`config.mk`:
```
export PLATFORM = ihp-sg13g2
export DESIGN_NAME = handshake_sender_flat
export DESIGN_NICKNAME = d
export VERILOG_FILES = /design/src/rtl/handshake_sender_pkg.sv /design/src/rtl/handshake_sender_if.sv /design/src/rtl/handshake_sender.sv /design/src/flat_wrapper.sv
export SDC_FILE = /design/constraint.sdc
export NUM_CORES = 1
export LEC_CHECK = 0
export BUFFER_PORTS_ARGS = -buffer_cell sg13g2_buf_2
export CAP_MARGIN = 5
export CORE_MARGIN = 25
export CORE_UTILIZATION = 46
export CTS_BUF_LIST = sg13g2_buf_8
export CTS_CLUSTER_DIAMETER = 200
export CTS_CLUSTER_SIZE = 8
export DETAILED_ROUTE_END_ITERATION = 16
export PLACE_DENSITY = 0.62
export SYNTH_ARGS = -nofsm -noshare
export SYNTH_HDL_FRONTEND = slang
export SYNTH_SLANG_ARGS = --single-unit
```
`constraint.sdc`:
```
create_clock -name clk -period 1.42 [get_ports clk]
set_clock_uncertainty 0.05 [all_clocks]
set_input_delay 0.071 -clock clk [delete_from_list [all_inputs] [get_ports clk]]
set_output_delay 0.071 -clock clk [all_outputs]
set_load 0.01 [all_outputs]
```
`src/rtl/handshake_sender_pkg.sv`:
```
// handshake_sender_pkg
//   Constants and types shared by the handshake sender and the opponent's
//   handshake receiver: sync nibble, message codes, frame length, sender
//   state encoding and a frame-builder helper.
package handshake_sender_pkg;

  localparam logic [3:0] HS_SYNC          = 4'b0111;
  localparam logic [3:0] HS_CODE_ACK      = 4'b0101;
  localparam logic [3:0] HS_CODE_GAME_END = 4'b1110;
  localparam int         HS_FRAME_BITS    = 9;

  typedef enum logic [1:0] {
    IDLE  = 2'd0,
    FRAME = 2'd1,
    GAP   = 2'd2
  } hs_tx_state_t;

  // Frame layout, MSB first on the line: sync[3:0], code[3:0], even parity.
  function automatic logic [HS_FRAME_BITS-1:0] hs_build_frame(
    input logic [3:0] sync,
    input logic [3:0] code
  );
    return {sync, code, ^code};
  endfunction

endpackage

```
`src/rtl/handshake_sender_if.sv`:
```
// handshake_sender_if
//   Groups the sender's request inputs and serial-line outputs.
//   master : the serializer (consumes requests, drives the line)
//   slave  : the requesting FSM / line observer
//   Signals: send_ready, send_game_lost (level requests),
//            handshake_out (serial line), tx_busy, frame_sent.
interface handshake_sender_if;
  logic send_ready;
  logic send_game_lost;
  logic handshake_out;
  logic tx_busy;
  logic frame_sent;

  modport master (
    input  send_ready,
    input  send_game_lost,
    output handshake_out,
    output tx_busy,
    output frame_sent
  );

  modport slave (
    output send_ready,
    output send_game_lost,
    input  handshake_out,
    input  tx_busy,
    input  frame_sent
  );
endinterface

```
`src/rtl/handshake_sender.sv`:
```
// handshake_sender
//   Serializes the level requests send_ready / send_game_lost into 9-bit
//   framed codes (sync, code, parity) on handshake_out, repeating with a
//   GAP_CYCLES idle gap while a request is held.
//   Ports:
//     clk    - GPIO clock
//     rst_l  - asynchronous active-low reset
//     hs     - handshake_sender_if.master (requests in; line, tx_busy,
//              frame_sent out; all outputs registered)
module handshake_sender
  import handshake_sender_pkg::*;
#(
  parameter int unsigned GAP_CYCLES   = 8,
  parameter logic [3:0]  SYNC_PATTERN = HS_SYNC
) (
  input  logic                clk,
  input  logic                rst_l,
  handshake_sender_if.master  hs
);

  localparam logic [7:0] GAP_LOAD = 8'(GAP_CYCLES);
  localparam logic [3:0] BIT_LOAD = 4'(HS_FRAME_BITS - 1);

  hs_tx_state_t             state_reg,   state_next;
  logic [HS_FRAME_BITS-1:0] shreg_reg,   shreg_next;
  logic [3:0]               bit_cnt_reg, bit_cnt_next;
  logic [7:0]               gap_cnt_reg, gap_cnt_next;
  logic                     out_reg,     out_next;
  logic                     busy_reg,    busy_next;
  logic                     sent_reg,    sent_next;

  logic                     request;
  logic                     start_frame;
  logic [3:0]               code_sel;
  logic [HS_FRAME_BITS-1:0] frame_word;

  // Game-lost wins when both requests are up.
  assign request    = hs.send_ready | hs.send_game_lost;
  assign code_sel   = hs.send_game_lost ? HS_CODE_GAME_END : HS_CODE_ACK;
  assign frame_word = hs_build_frame(SYNC_PATTERN, code_sel);

  always_ff @(posedge clk or negedge rst_l) begin
    if (!rst_l) begin
      state_reg   <= IDLE;
      shreg_reg   <= '0;
      bit_cnt_reg <= '0;
      gap_cnt_reg <= '0;
      out_reg     <= 1'b0;
      busy_reg    <= 1'b0;
      sent_reg    <= 1'b0;
    end else begin
      state_reg   <= state_next;
      shreg_reg   <= shreg_next;
      bit_cnt_reg <= bit_cnt_next;
      gap_cnt_reg <= gap_cnt_next;
      out_reg     <= out_next;
      busy_reg    <= busy_next;
      sent_reg    <= sent_next;
    end
  end

  always_comb begin
    state_next   = state_reg;
    shreg_next   = shreg_reg;
    bit_cnt_next = bit_cnt_reg;
    gap_cnt_next = gap_cnt_reg;
    out_next     = out_reg;
    busy_next    = busy_reg;
    sent_next    = 1'b0;
    start_frame  = 1'b0;

    unique case (state_reg)
      IDLE: begin
        out_next  = 1'b0;
        busy_next = 1'b0;
        if (request) start_frame = 1'b1;
      end

      FRAME: begin
        if (bit_cnt_reg != 4'd0) begin
          // shreg holds the bits not yet on the line, next one at the top.
          out_next     = shreg_reg[HS_FRAME_BITS-1];
          shreg_next   = shreg_reg << 1;
          bit_cnt_next = bit_cnt_reg - 4'd1;
          sent_next    = (bit_cnt_reg == 4'd1);  // parity goes out next
        end else begin
          out_next     = 1'b0;
          gap_cnt_next = GAP_LOAD;
          state_next   = GAP;
        end
      end

      GAP: begin
        out_next     = 1'b0;
        gap_cnt_next = (gap_cnt_reg != 8'd0) ? gap_cnt_reg - 8'd1 : 8'd0;
        // gap_cnt==1 marks the last gap cycle; the next frame (if any)
        // starts on this edge with no dead cycle.
        if (gap_cnt_reg <= 8'd1) begin
          if (request) begin
            start_frame = 1'b1;
          end else begin
            state_next = IDLE;
            busy_next  = 1'b0;
          end
        end
      end

      default: begin
        state_next = IDLE;
        out_next   = 1'b0;
        busy_next  = 1'b0;
      end
    endcase

    if (start_frame) begin
      out_next     = frame_word[HS_FRAME_BITS-1];
      shreg_next   = frame_word << 1;
      bit_cnt_next = BIT_LOAD;
      busy_next    = 1'b1;
      state_next   = FRAME;
    end
  end

  assign hs.handshake_out = out_reg;
  assign hs.tx_busy       = busy_reg;
  assign hs.frame_sent    = sent_reg;

endmodule
```
`src/flat_wrapper.sv`:
```
// flat-port wrapper written by rule: the top's interface ports become plain ports
module handshake_sender_flat import handshake_sender_pkg::*;
#(
  parameter int unsigned GAP_CYCLES   = 8,
  parameter logic [3:0]  SYNC_PATTERN = HS_SYNC
)
  (clk, rst_l, hs_send_ready, hs_send_game_lost, hs_handshake_out, hs_tx_busy, hs_frame_sent);
  handshake_sender_if hs_i ();
  input  logic clk;
  input  logic rst_l;
  input wire logic [$bits(hs_i.send_ready)-1:0] hs_send_ready;
  input wire logic [$bits(hs_i.send_game_lost)-1:0] hs_send_game_lost;
  output wire logic [$bits(hs_i.handshake_out)-1:0] hs_handshake_out;
  output wire logic [$bits(hs_i.tx_busy)-1:0] hs_tx_busy;
  output wire logic [$bits(hs_i.frame_sent)-1:0] hs_frame_sent;
  assign hs_i.send_ready = hs_send_ready;
  assign hs_i.send_game_lost = hs_send_game_lost;
  assign hs_handshake_out = hs_i.handshake_out;
  assign hs_tx_busy = hs_i.tx_busy;
  assign hs_frame_sent = hs_i.frame_sent;
  handshake_sender #(.GAP_CYCLES(GAP_CYCLES), .SYNC_PATTERN(SYNC_PATTERN)) u_core (.clk(clk), .rst_l(rst_l), .hs(hs_i));
endmodule
```
==> flow_summary.toml, run 1 <==
[synthesis]
synth_comb_area_leader = "simple AND/OR/NAND/NOR gates"
syn_area_mm2 = 0.00219
yosys.area_share.xor_xnor = 0.00662
yosys_warnings = 1
syn_nets = 131
synth-compound-area-share = 0.151
synth_cell_types = 27
synth-seq-cells = 25
syn_inst = 127
syn_area_per_cell_um2 = 17.3
yosys.area_share.simple = 0.251
yosysSeqAreaShare = 0.558
muxShareOfSynthArea = 0.0165

[clock_tree]
clk_pin_slew_worst_paths_ps = 30
cts-buffers-inserted = 5
holdBufCountCts = 0
root_buffer = "buf_8"
cts.repair.resized = 0
clk_latency_ps = 140
htreeDepth = 2
cts_setup_buffers = 0
cts_tree = "built"
cts_sinks = 25
clock_path_buffers = 2

[finish]
fillers = 246
nNetsFinal = 150
drive_gt1_frac = 0.122
final_common_cell = "dfrbpq_1"
fin_area_mm2 = 0.00242
syn_to_final_growth_pct = 10.3
final_cell_mix = "dfrbpq_1 (25), nand2_1 (20), o21ai_1 (19)"
antenna_cells = 0

[power_and_ir_drop]
finalPower_mw = 2.84
power.density_mw_per_mm2 = 1170
vdd_drop_max_mv = 5.88
p_leak_nw = 134

[die]
tap_cells = 0
start_util = 0.501
rows = 17
die_w_um = 119
die_area_mm2 = 0.0142
ios = 7
coreArea_mm2 = 0.00438
fp.dieH_um = 119

[timing]
fin_crit_sh = 0.911
clock.fmax_mhz = 773
report.final.slew_viol_count = 0
report.final.setup_viol = 0
drv_fanout = 0
hold_viol_final = 0
setup_tns_ps = 0
rsz0062_at_grt = "no"
min_period_ps = 1290
worst_slew_pin_slew_ps = 339
slew_headroom = 0.865

[route]
wl_metal3_um = 1550
route.metal4.wl_um = 75
avgRoutedWirePerCell_um = 22.0
drt_wl_total_um = 3230
vias_per_cell = 6.46
drt_first_pass_iters = 4
drt_iter0_drc = 27
drc = 0
vias = 949
ant_nets = 0
wl_metal2_um = 1600

[global_route]
grt_pass1_wl_um = 5520
grt_max_degree = 9
grt_pass1_vias = 1010
overflow = 0
grt_util_all_layers = 0.0354
antenna_found_initial = 0

[critical_path]
cpMaxStageDelayCell = "o21ai_1"
worstPathMaxFanout = 8
start_kind = "flop"
endpoint_kind = "flop"
max_stage_delay_ps = 310
crit_path_cell_trace = "or4_1 > o21ai_1 > nand2_1 > nand3_1"
worstSetupPathType = "reg -> reg"
cp.arrival_ps = 1260
worst_ep_required_time_ps = 1390

[place]
dpl-instance-area_mm2 = 0.00228
hpwlAfterDp_um = 2440
gp_congestion = 0.475
io_buffer_count = 6

[hold_path]
hold_class = "in -> async"

[status]
status = "complete, no violations"

[flow_run]
maxCapViolCount = 0
## path summary, 6_finish.rpt
check                                      start                      end  slack (ps)  cells past startpoint
max in group asynchronous                  rst_l    u_core.bit_cnt_reg[0]         930                      2
max                        u_core.gap_cnt_reg[2]      u_core.shreg_reg[4]         130                      4
min                                        rst_l      u_core.shreg_reg[1]         100                      1
min reg2reg                  u_core.shreg_reg[8]  u_core.hs.handshake_out         220                      1
max reg2reg                u_core.gap_cnt_reg[2]      u_core.shreg_reg[4]         130                      4
min in group clk               hs_send_game_lost      u_core.shreg_reg[3]         190                      4
## power by group
| part | internal [mW] | switching (mW) |
|---|---|---|
| clock | 0.266 | 0.171 |
| combinational | 0.364 | 0.473 |
| sequential | 1.39 | 0.172 |
## layer usage
metal	GRT usage	vias to the layer above	part of all wire
Metal3	0.0620	18	0.48
Metal4	0	0	0.023
Metal5	0	-	0
Metal2	0.0818	421	0.50
Metal1	-	510	-
## through the flow
stage                     cells  utilization  setup slack (ps)  hold slack [ps]
after global placement      139        0.522               202              216
after CTS                   147        0.552               125             98.4
final                       147        0.552               126              103
after floorplan             127            -               424              118
after global routing        147        0.552              31.8             99.1
after detailed placement    139        0.522               133              214
## critical path, delay by kind of cell, from the launching register on
| family | cells | cell delay [ps] |
|---|---|---|
| AND/OR/NAND/NOR | 3 | 600 |
| AO/OA/AOI/OAI | 1 | 310 |
| flip-flops | 1 | 210 |
## cells in the mapped netlist
cell type	count	area [um2]
a21oi_2	2	29.0
a21oi_1	5	45.4
and2_2	1	10.9
a221oi_1	1	14.5
mux2_1	2	36.3
a22oi_1	3	32.5
nor2_1	10	72.6
nor2_2	1	10.9
or3_2	1	14.5
or3_1	1	12.7
nand3_1	5	45.4
a21o_1	3	38.1
o21ai_1	19	172
xnor2_1	1	14.5
nor4_1	6	65.3
inv_1	4	21.8
dfrbpq_1	25	1220
nand3b_1	1	12.7
nand2_1	20	145
buf_4	1	14.5
and2_1	4	36.3
nand2b_1	3	27.2
nand2b_2	1	14.5
or4_1	1	14.5
nor2b_1	3	27.2
nor3_1	2	18.1
nor4_2	1	21.8
## final cells by class
| cell class | instances | area [um2] | area share |
|---|---|---|---|
| Clock inverter | 3 | 16.3 | 0.00675 |
| Inverter | 4 | 21.8 | 0.00900 |
| Clock buffer | 5 | 118 | 0.0488 |
| Sequential cell | 25 | 1220 | 0.506 |
| Timing Repair Buffer | 13 | 105 | 0.0435 |
| Multi-Input combinational cell | 97 | 933 | 0.386 |
## logic make-up (layout without fill, tap and decap cells)
group | after synthesis | in the layout
simple gates | 61 | 61
compound gates | 33 | 33
flops | 25 | 25
buf+inv | 5 | 25
mux | 2 | 2
xor+xnor | 1 | 1
Power figures use the tool's default switching activity.
==> run 2, diff against run 1 <==
- REMOVE_ABC_BUFFERS: default -> 1
==> run 2 against run 1 <==
Net effect:
- cell area unchanged
- sequential share of layout area unchanged
- cell count unchanged
- setup slack better by 12 ps
==> flow_summary.toml, run 2 (synthesis results as in run 1) <==
[power_and_ir_drop]
finalPower_mw = 2.83
switching_share = 0.287
p_switching_mw = 0.812
pwr-share-clk = 0.153
vdd_drop_max_mv = 9.93
p_leak_nw = 137
pwr-share-comb = 0.294
p_int_mw = 2.02
seqPwrFrac = 0.553
power.density_mw_per_mm2 = 1170

[critical_path]
start_kind = "flop"
worst_ep_required_time_ps = 1390
worstSetupPathType = "reg -> reg"
endpoint_kind = "flop"
cp.arrival_ps = 1250
worstPathMaxFanout = 8

[die]
fp.dieH_um = 119
tap_cells = 0
die_w_um = 119
rows = 17
coreArea_mm2 = 0.00438
start_util = 0.501
die_area_mm2 = 0.0142
ios = 7

[finish]
fillers = 234
antenna_cells = 0
drive_gt1_frac = 0.122
final_common_cell = "dfrbpq_1"
multi_input_comb_area_um2 = 933
nNetsFinal = 150
syn_to_final_growth_pct = 10.3
seq_area_mm2 = 0.00122
fin_area_mm2 = 0.00242
final_cell_mix = "dfrbpq_1 (25), nand2_1 (20), o21ai_1 (19)"

[clock_tree]
cts.repair.resized = 0
clk_pin_slew_worst_paths_ps = 30
clock_path_buffers = 2
cts_sinks = 25
clk_latency_ps = 140
cts_setup_buffers = 0
holdBufCountCts = 0
cts_tree = "built"
cts-buffers-inserted = 5
root_buffer = "buf_8"
htreeDepth = 2

[place]
gp_congestion = 0.472
dp_worst_setup_slack_ps = 166
dpl-instance-area_mm2 = 0.00228
hpwlAfterDp_um = 2410
io_buffer_count = 6

[timing]
report.final.slew_viol_count = 0
clock.fmax_mhz = 780
drv_fanout = 0
slew_headroom = 0.862
worst_slack_ps = 138
hold_viol_final = 0
setup_tns_ps = 0
worst_slew_pin_slew_ps = 345
fin_crit_sh = 0.903
rsz0062_at_grt = "no"
hold_slack_ps = 100
report.final.setup_viol = 0
min_period_ps = 1280

[route]
drt_iter0_drc = 42
vias_per_cell = 6.44
drt_first_pass_iters = 4
vias = 947
avgRoutedWirePerCell_um = 21.9
drc = 0
drt_wl_total_um = 3220
ant_nets = 0

[global_route]
grt_pass1_wl_um = 5390
antenna_found_initial = 0
overflow = 0
grt_pass1_vias = 925
grt_util_all_layers = 0.0345
grt_max_degree = 9

[flow_run]
maxCapViolCount = 0

[status]
status = "complete, no violations"

[hold_path]
hold_class = "in -> async"
run 2: cell counts in the layout (fill, tap and decap cells not counted):
Identical to the previous run, type by type.
run 2: per-layer routing:
metal   track usage  routed length [um]  up-vias
Metal1            -                   -      509
Metal2       0.0857                1630      426
Metal3       0.0556                1550       12
Metal4            0                  45        0
Metal5            0                   0        -
run 2: layout make-up:
| type | instances | share of cell area |
|---|---|---|
| inverters | 4 | 0.00900 |
| flip-flops and latches | 25 | 0.506 |
| multi-input cells | 97 | 0.386 |
| clock buffers | 5 | 0.0488 |
| repair buffers | 13 | 0.0435 |
| clock inverters | 3 | 0.00675 |
run 2: stage by stage:
stage	cells	utilization
after CTS	147	0.552
after detailed placement	139	0.522
after global placement	139	0.522
after global routing	147	0.552
final	147	0.552
after floorplan	126	-
run 2: power by group through the flow:
stage | Sequential (mW) | Clock (mW) | Combinational (mW)
after floorplan | 1.51 | 0 | 0.615
after global placement | 1.57 | 0 | 0.817
after detailed placement | 1.57 | 0 | 0.832
after CTS | 1.56 | 0.444 | 0.839
after global routing | 1.60 | 0.475 | 0.943
final | 1.57 | 0.435 | 0.832
run 2: path summary, 6_finish.rpt:
path / startpoint / endpoint / slack [ps] / depth (start not counted)
min reg2reg: u_core.shreg_reg[8] / u_core.hs.handshake_out / 220 / 1
max in group asynchronous: rst_l / u_core.bit_cnt_reg[1] / 910 / 2
max: u_core.gap_cnt_reg[2] / u_core.bit_cnt_reg[3] / 140 / 4
max reg2reg: u_core.gap_cnt_reg[2] / u_core.bit_cnt_reg[3] / 140 / 4
min: rst_l / u_core.shreg_reg[1] / 100 / 1
min in group clk: hs_send_game_lost / u_core.shreg_reg[5] / 180 / 4
run 2: worst max-delay path, cell delays in order (launching register included):
cell and delay, ps:
dfrbpq_1 220, or4_1 250, o21ai_1 310, nand2_1 250, o21ai_1 70
==> run 3, diff against run 2 <==
- CELL_PAD_IN_SITES_DETAIL_PLACEMENT: default -> 1
- CELL_PAD_IN_SITES_GLOBAL_PLACEMENT: default -> 2
- CORE_UTILIZATION: 46 -> 42
- PLACE_DENSITY: 0.62 -> 0.79
- SLEW_MARGIN: default -> 20
==> run 3 against run 2 <==
Net effect:
- largest cell class unchanged
- sequential cell count is the same
- clock power is essentially flat
- via count is 4.1% higher
- largest power group unchanged
- register-to-register slack improved by 90 ps
- die area up 5.5%
- core utilization fell by 5.4 points
- global-route usage grew 0.42 points
- wire length is 14% higher
- cell area increased by 0.30%
==> flow_summary.toml, run 3 (synthesis results as in run 1) <==
[place]
dp_worst_setup_slack_ps = 236
io_buffer_count = 6
gp_congestion = 0.453
hpwlAfterDp_um = 2720

[finish]
fillers = 328
seq_area_mm2 = 0.00122
nNetsFinal = 151
drive_gt1_frac = 0.122
multi_input_comb_area_um2 = 933
final_cell_mix = "dfrbpq_1 (25), nand2_1 (20), o21ai_1 (19)"
antenna_cells = 0
syn_to_final_growth_pct = 10.6
final_common_cell = "dfrbpq_1"

[route]
drt_iter0_drc = 45
drt_first_pass_iters = 4
ant_nets = 0
drc = 0
vias = 986
vias_per_cell = 6.66
drt_wl_total_um = 3680
avgRoutedWirePerCell_um = 24.9

[global_route]
antenna_found_initial = 0
grt_util_all_layers = 0.0387
overflow = 0
grt_max_degree = 9
grt_pass1_vias = 1060
grt_pass1_wl_um = 6270

[critical_path]
worstSetupPathType = "reg -> reg"
worst_ep_required_time_ps = 1390
cp_common_cell = "o21ai_1"
worstPathMaxFanout = 8
cpMaxStageDelayCell = "or4_1"
start_kind = "flop"
crit_path_cell_trace = "or4_1 > o21ai_1 > buf_1 > and2_2 > o21ai_1"
cp.arrival_ps = 1160
endpoint_kind = "flop"
max_stage_delay_ps = 250

[clock_tree]
htreeDepth = 2
cts_sinks = 25
cts.repair.resized = 0
holdBufCountCts = 0
clk_latency_ps = 140
cts-buffers-inserted = 5
cts_setup_buffers = 0
clock_path_buffers = 2
root_buffer = "buf_8"
cts_tree = "built"
clk_pin_slew_worst_paths_ps = 30

[die]
tap_cells = 0
die_area_mm2 = 0.0150
fp.dieH_um = 122
coreArea_mm2 = 0.00487
die_w_um = 122
ios = 7
start_util = 0.451
rows = 18

[timing]
report.final.setup_viol = 0
hold_slack_ps = 109
clock.fmax_mhz = 836
min_period_ps = 1200
fin_crit_sh = 0.842
setup_tns_ps = 0
hold_viol_final = 0
rsz0062_at_grt = "no"
worst_slew_pin_slew_ps = 353
drv_fanout = 0
worst_slack_ps = 224
slew_headroom = 0.859
report.final.slew_viol_count = 0

[power_and_ir_drop]
p_leak_nw = 151
power.density_mw_per_mm2 = 1160
finalPower_mw = 2.82
vdd_drop_max_mv = 4.61

[hold_path]
hold_class = "in -> async"

[status]
status = "complete, no violations"

[flow_run]
maxCapViolCount = 0
==> run 3: layout make-up <==
class,instances,share of cell area
Sequential cell,25,0.505
Timing Repair Buffer,14,0.0464
Inverter,4,0.00898
Clock inverter,3,0.00673
Multi-Input combinational cell,97,0.384
Clock buffer,5,0.0486
==> run 3: metal layers <==
metal | up-vias | global-route usage | wire (um)
Metal1 | 513 | - | -
Metal4 | 0 | 0 | 61
Metal3 | 16 | 0.0692 | 1800
Metal2 | 457 | 0.0875 | 1830
Metal5 | - | 0 | 0
==> run 3: final timing paths <==
path | from | to | slack [ps] | cells after the start
min in group clk | hs_send_game_lost | u_core.shreg_reg[5] | 180 | 4
max in group asynchronous | rst_l | u_core.gap_cnt_reg[7] | 920 | 2
max | u_core.gap_cnt_reg[2] | u_core.shreg_reg[3] | 220 | 5
max reg2reg | u_core.gap_cnt_reg[2] | u_core.shreg_reg[3] | 220 | 5
min | rst_l | u_core.shreg_reg[3] | 110 | 1
min reg2reg | u_core.shreg_reg[8] | u_core.hs.handshake_out | 230 | 1
==> run 3: through the flow <==
stage,std cells,cell area (um2),utilization
after floorplan,126,2180,-
after global placement,140,2290,0.471
after detailed placement,140,2290,0.471
after CTS,148,2430,0.499
after global routing,148,2430,0.499
final,148,2430,0.499
==> run 3: report_power, final <==
| part | internal [mW] | switching (mW) | total, mW |
|---|---|---|---|
| clock | 0.266 | 0.170 | 0.436 |
| combinational | 0.358 | 0.483 | 0.840 |
| sequential | 1.38 | 0.171 | 1.55 |
| total | 2.00 | 0.823 | 2.82 |
==> run 3: critical path, delay by kind of cell (launching register included) <==
kind	cells	cell delay, ps
buffers and inverters	1	170
DFF	1	220
and+or+nand+nor	2	430
AOI/OAI and AO/OA	2	180
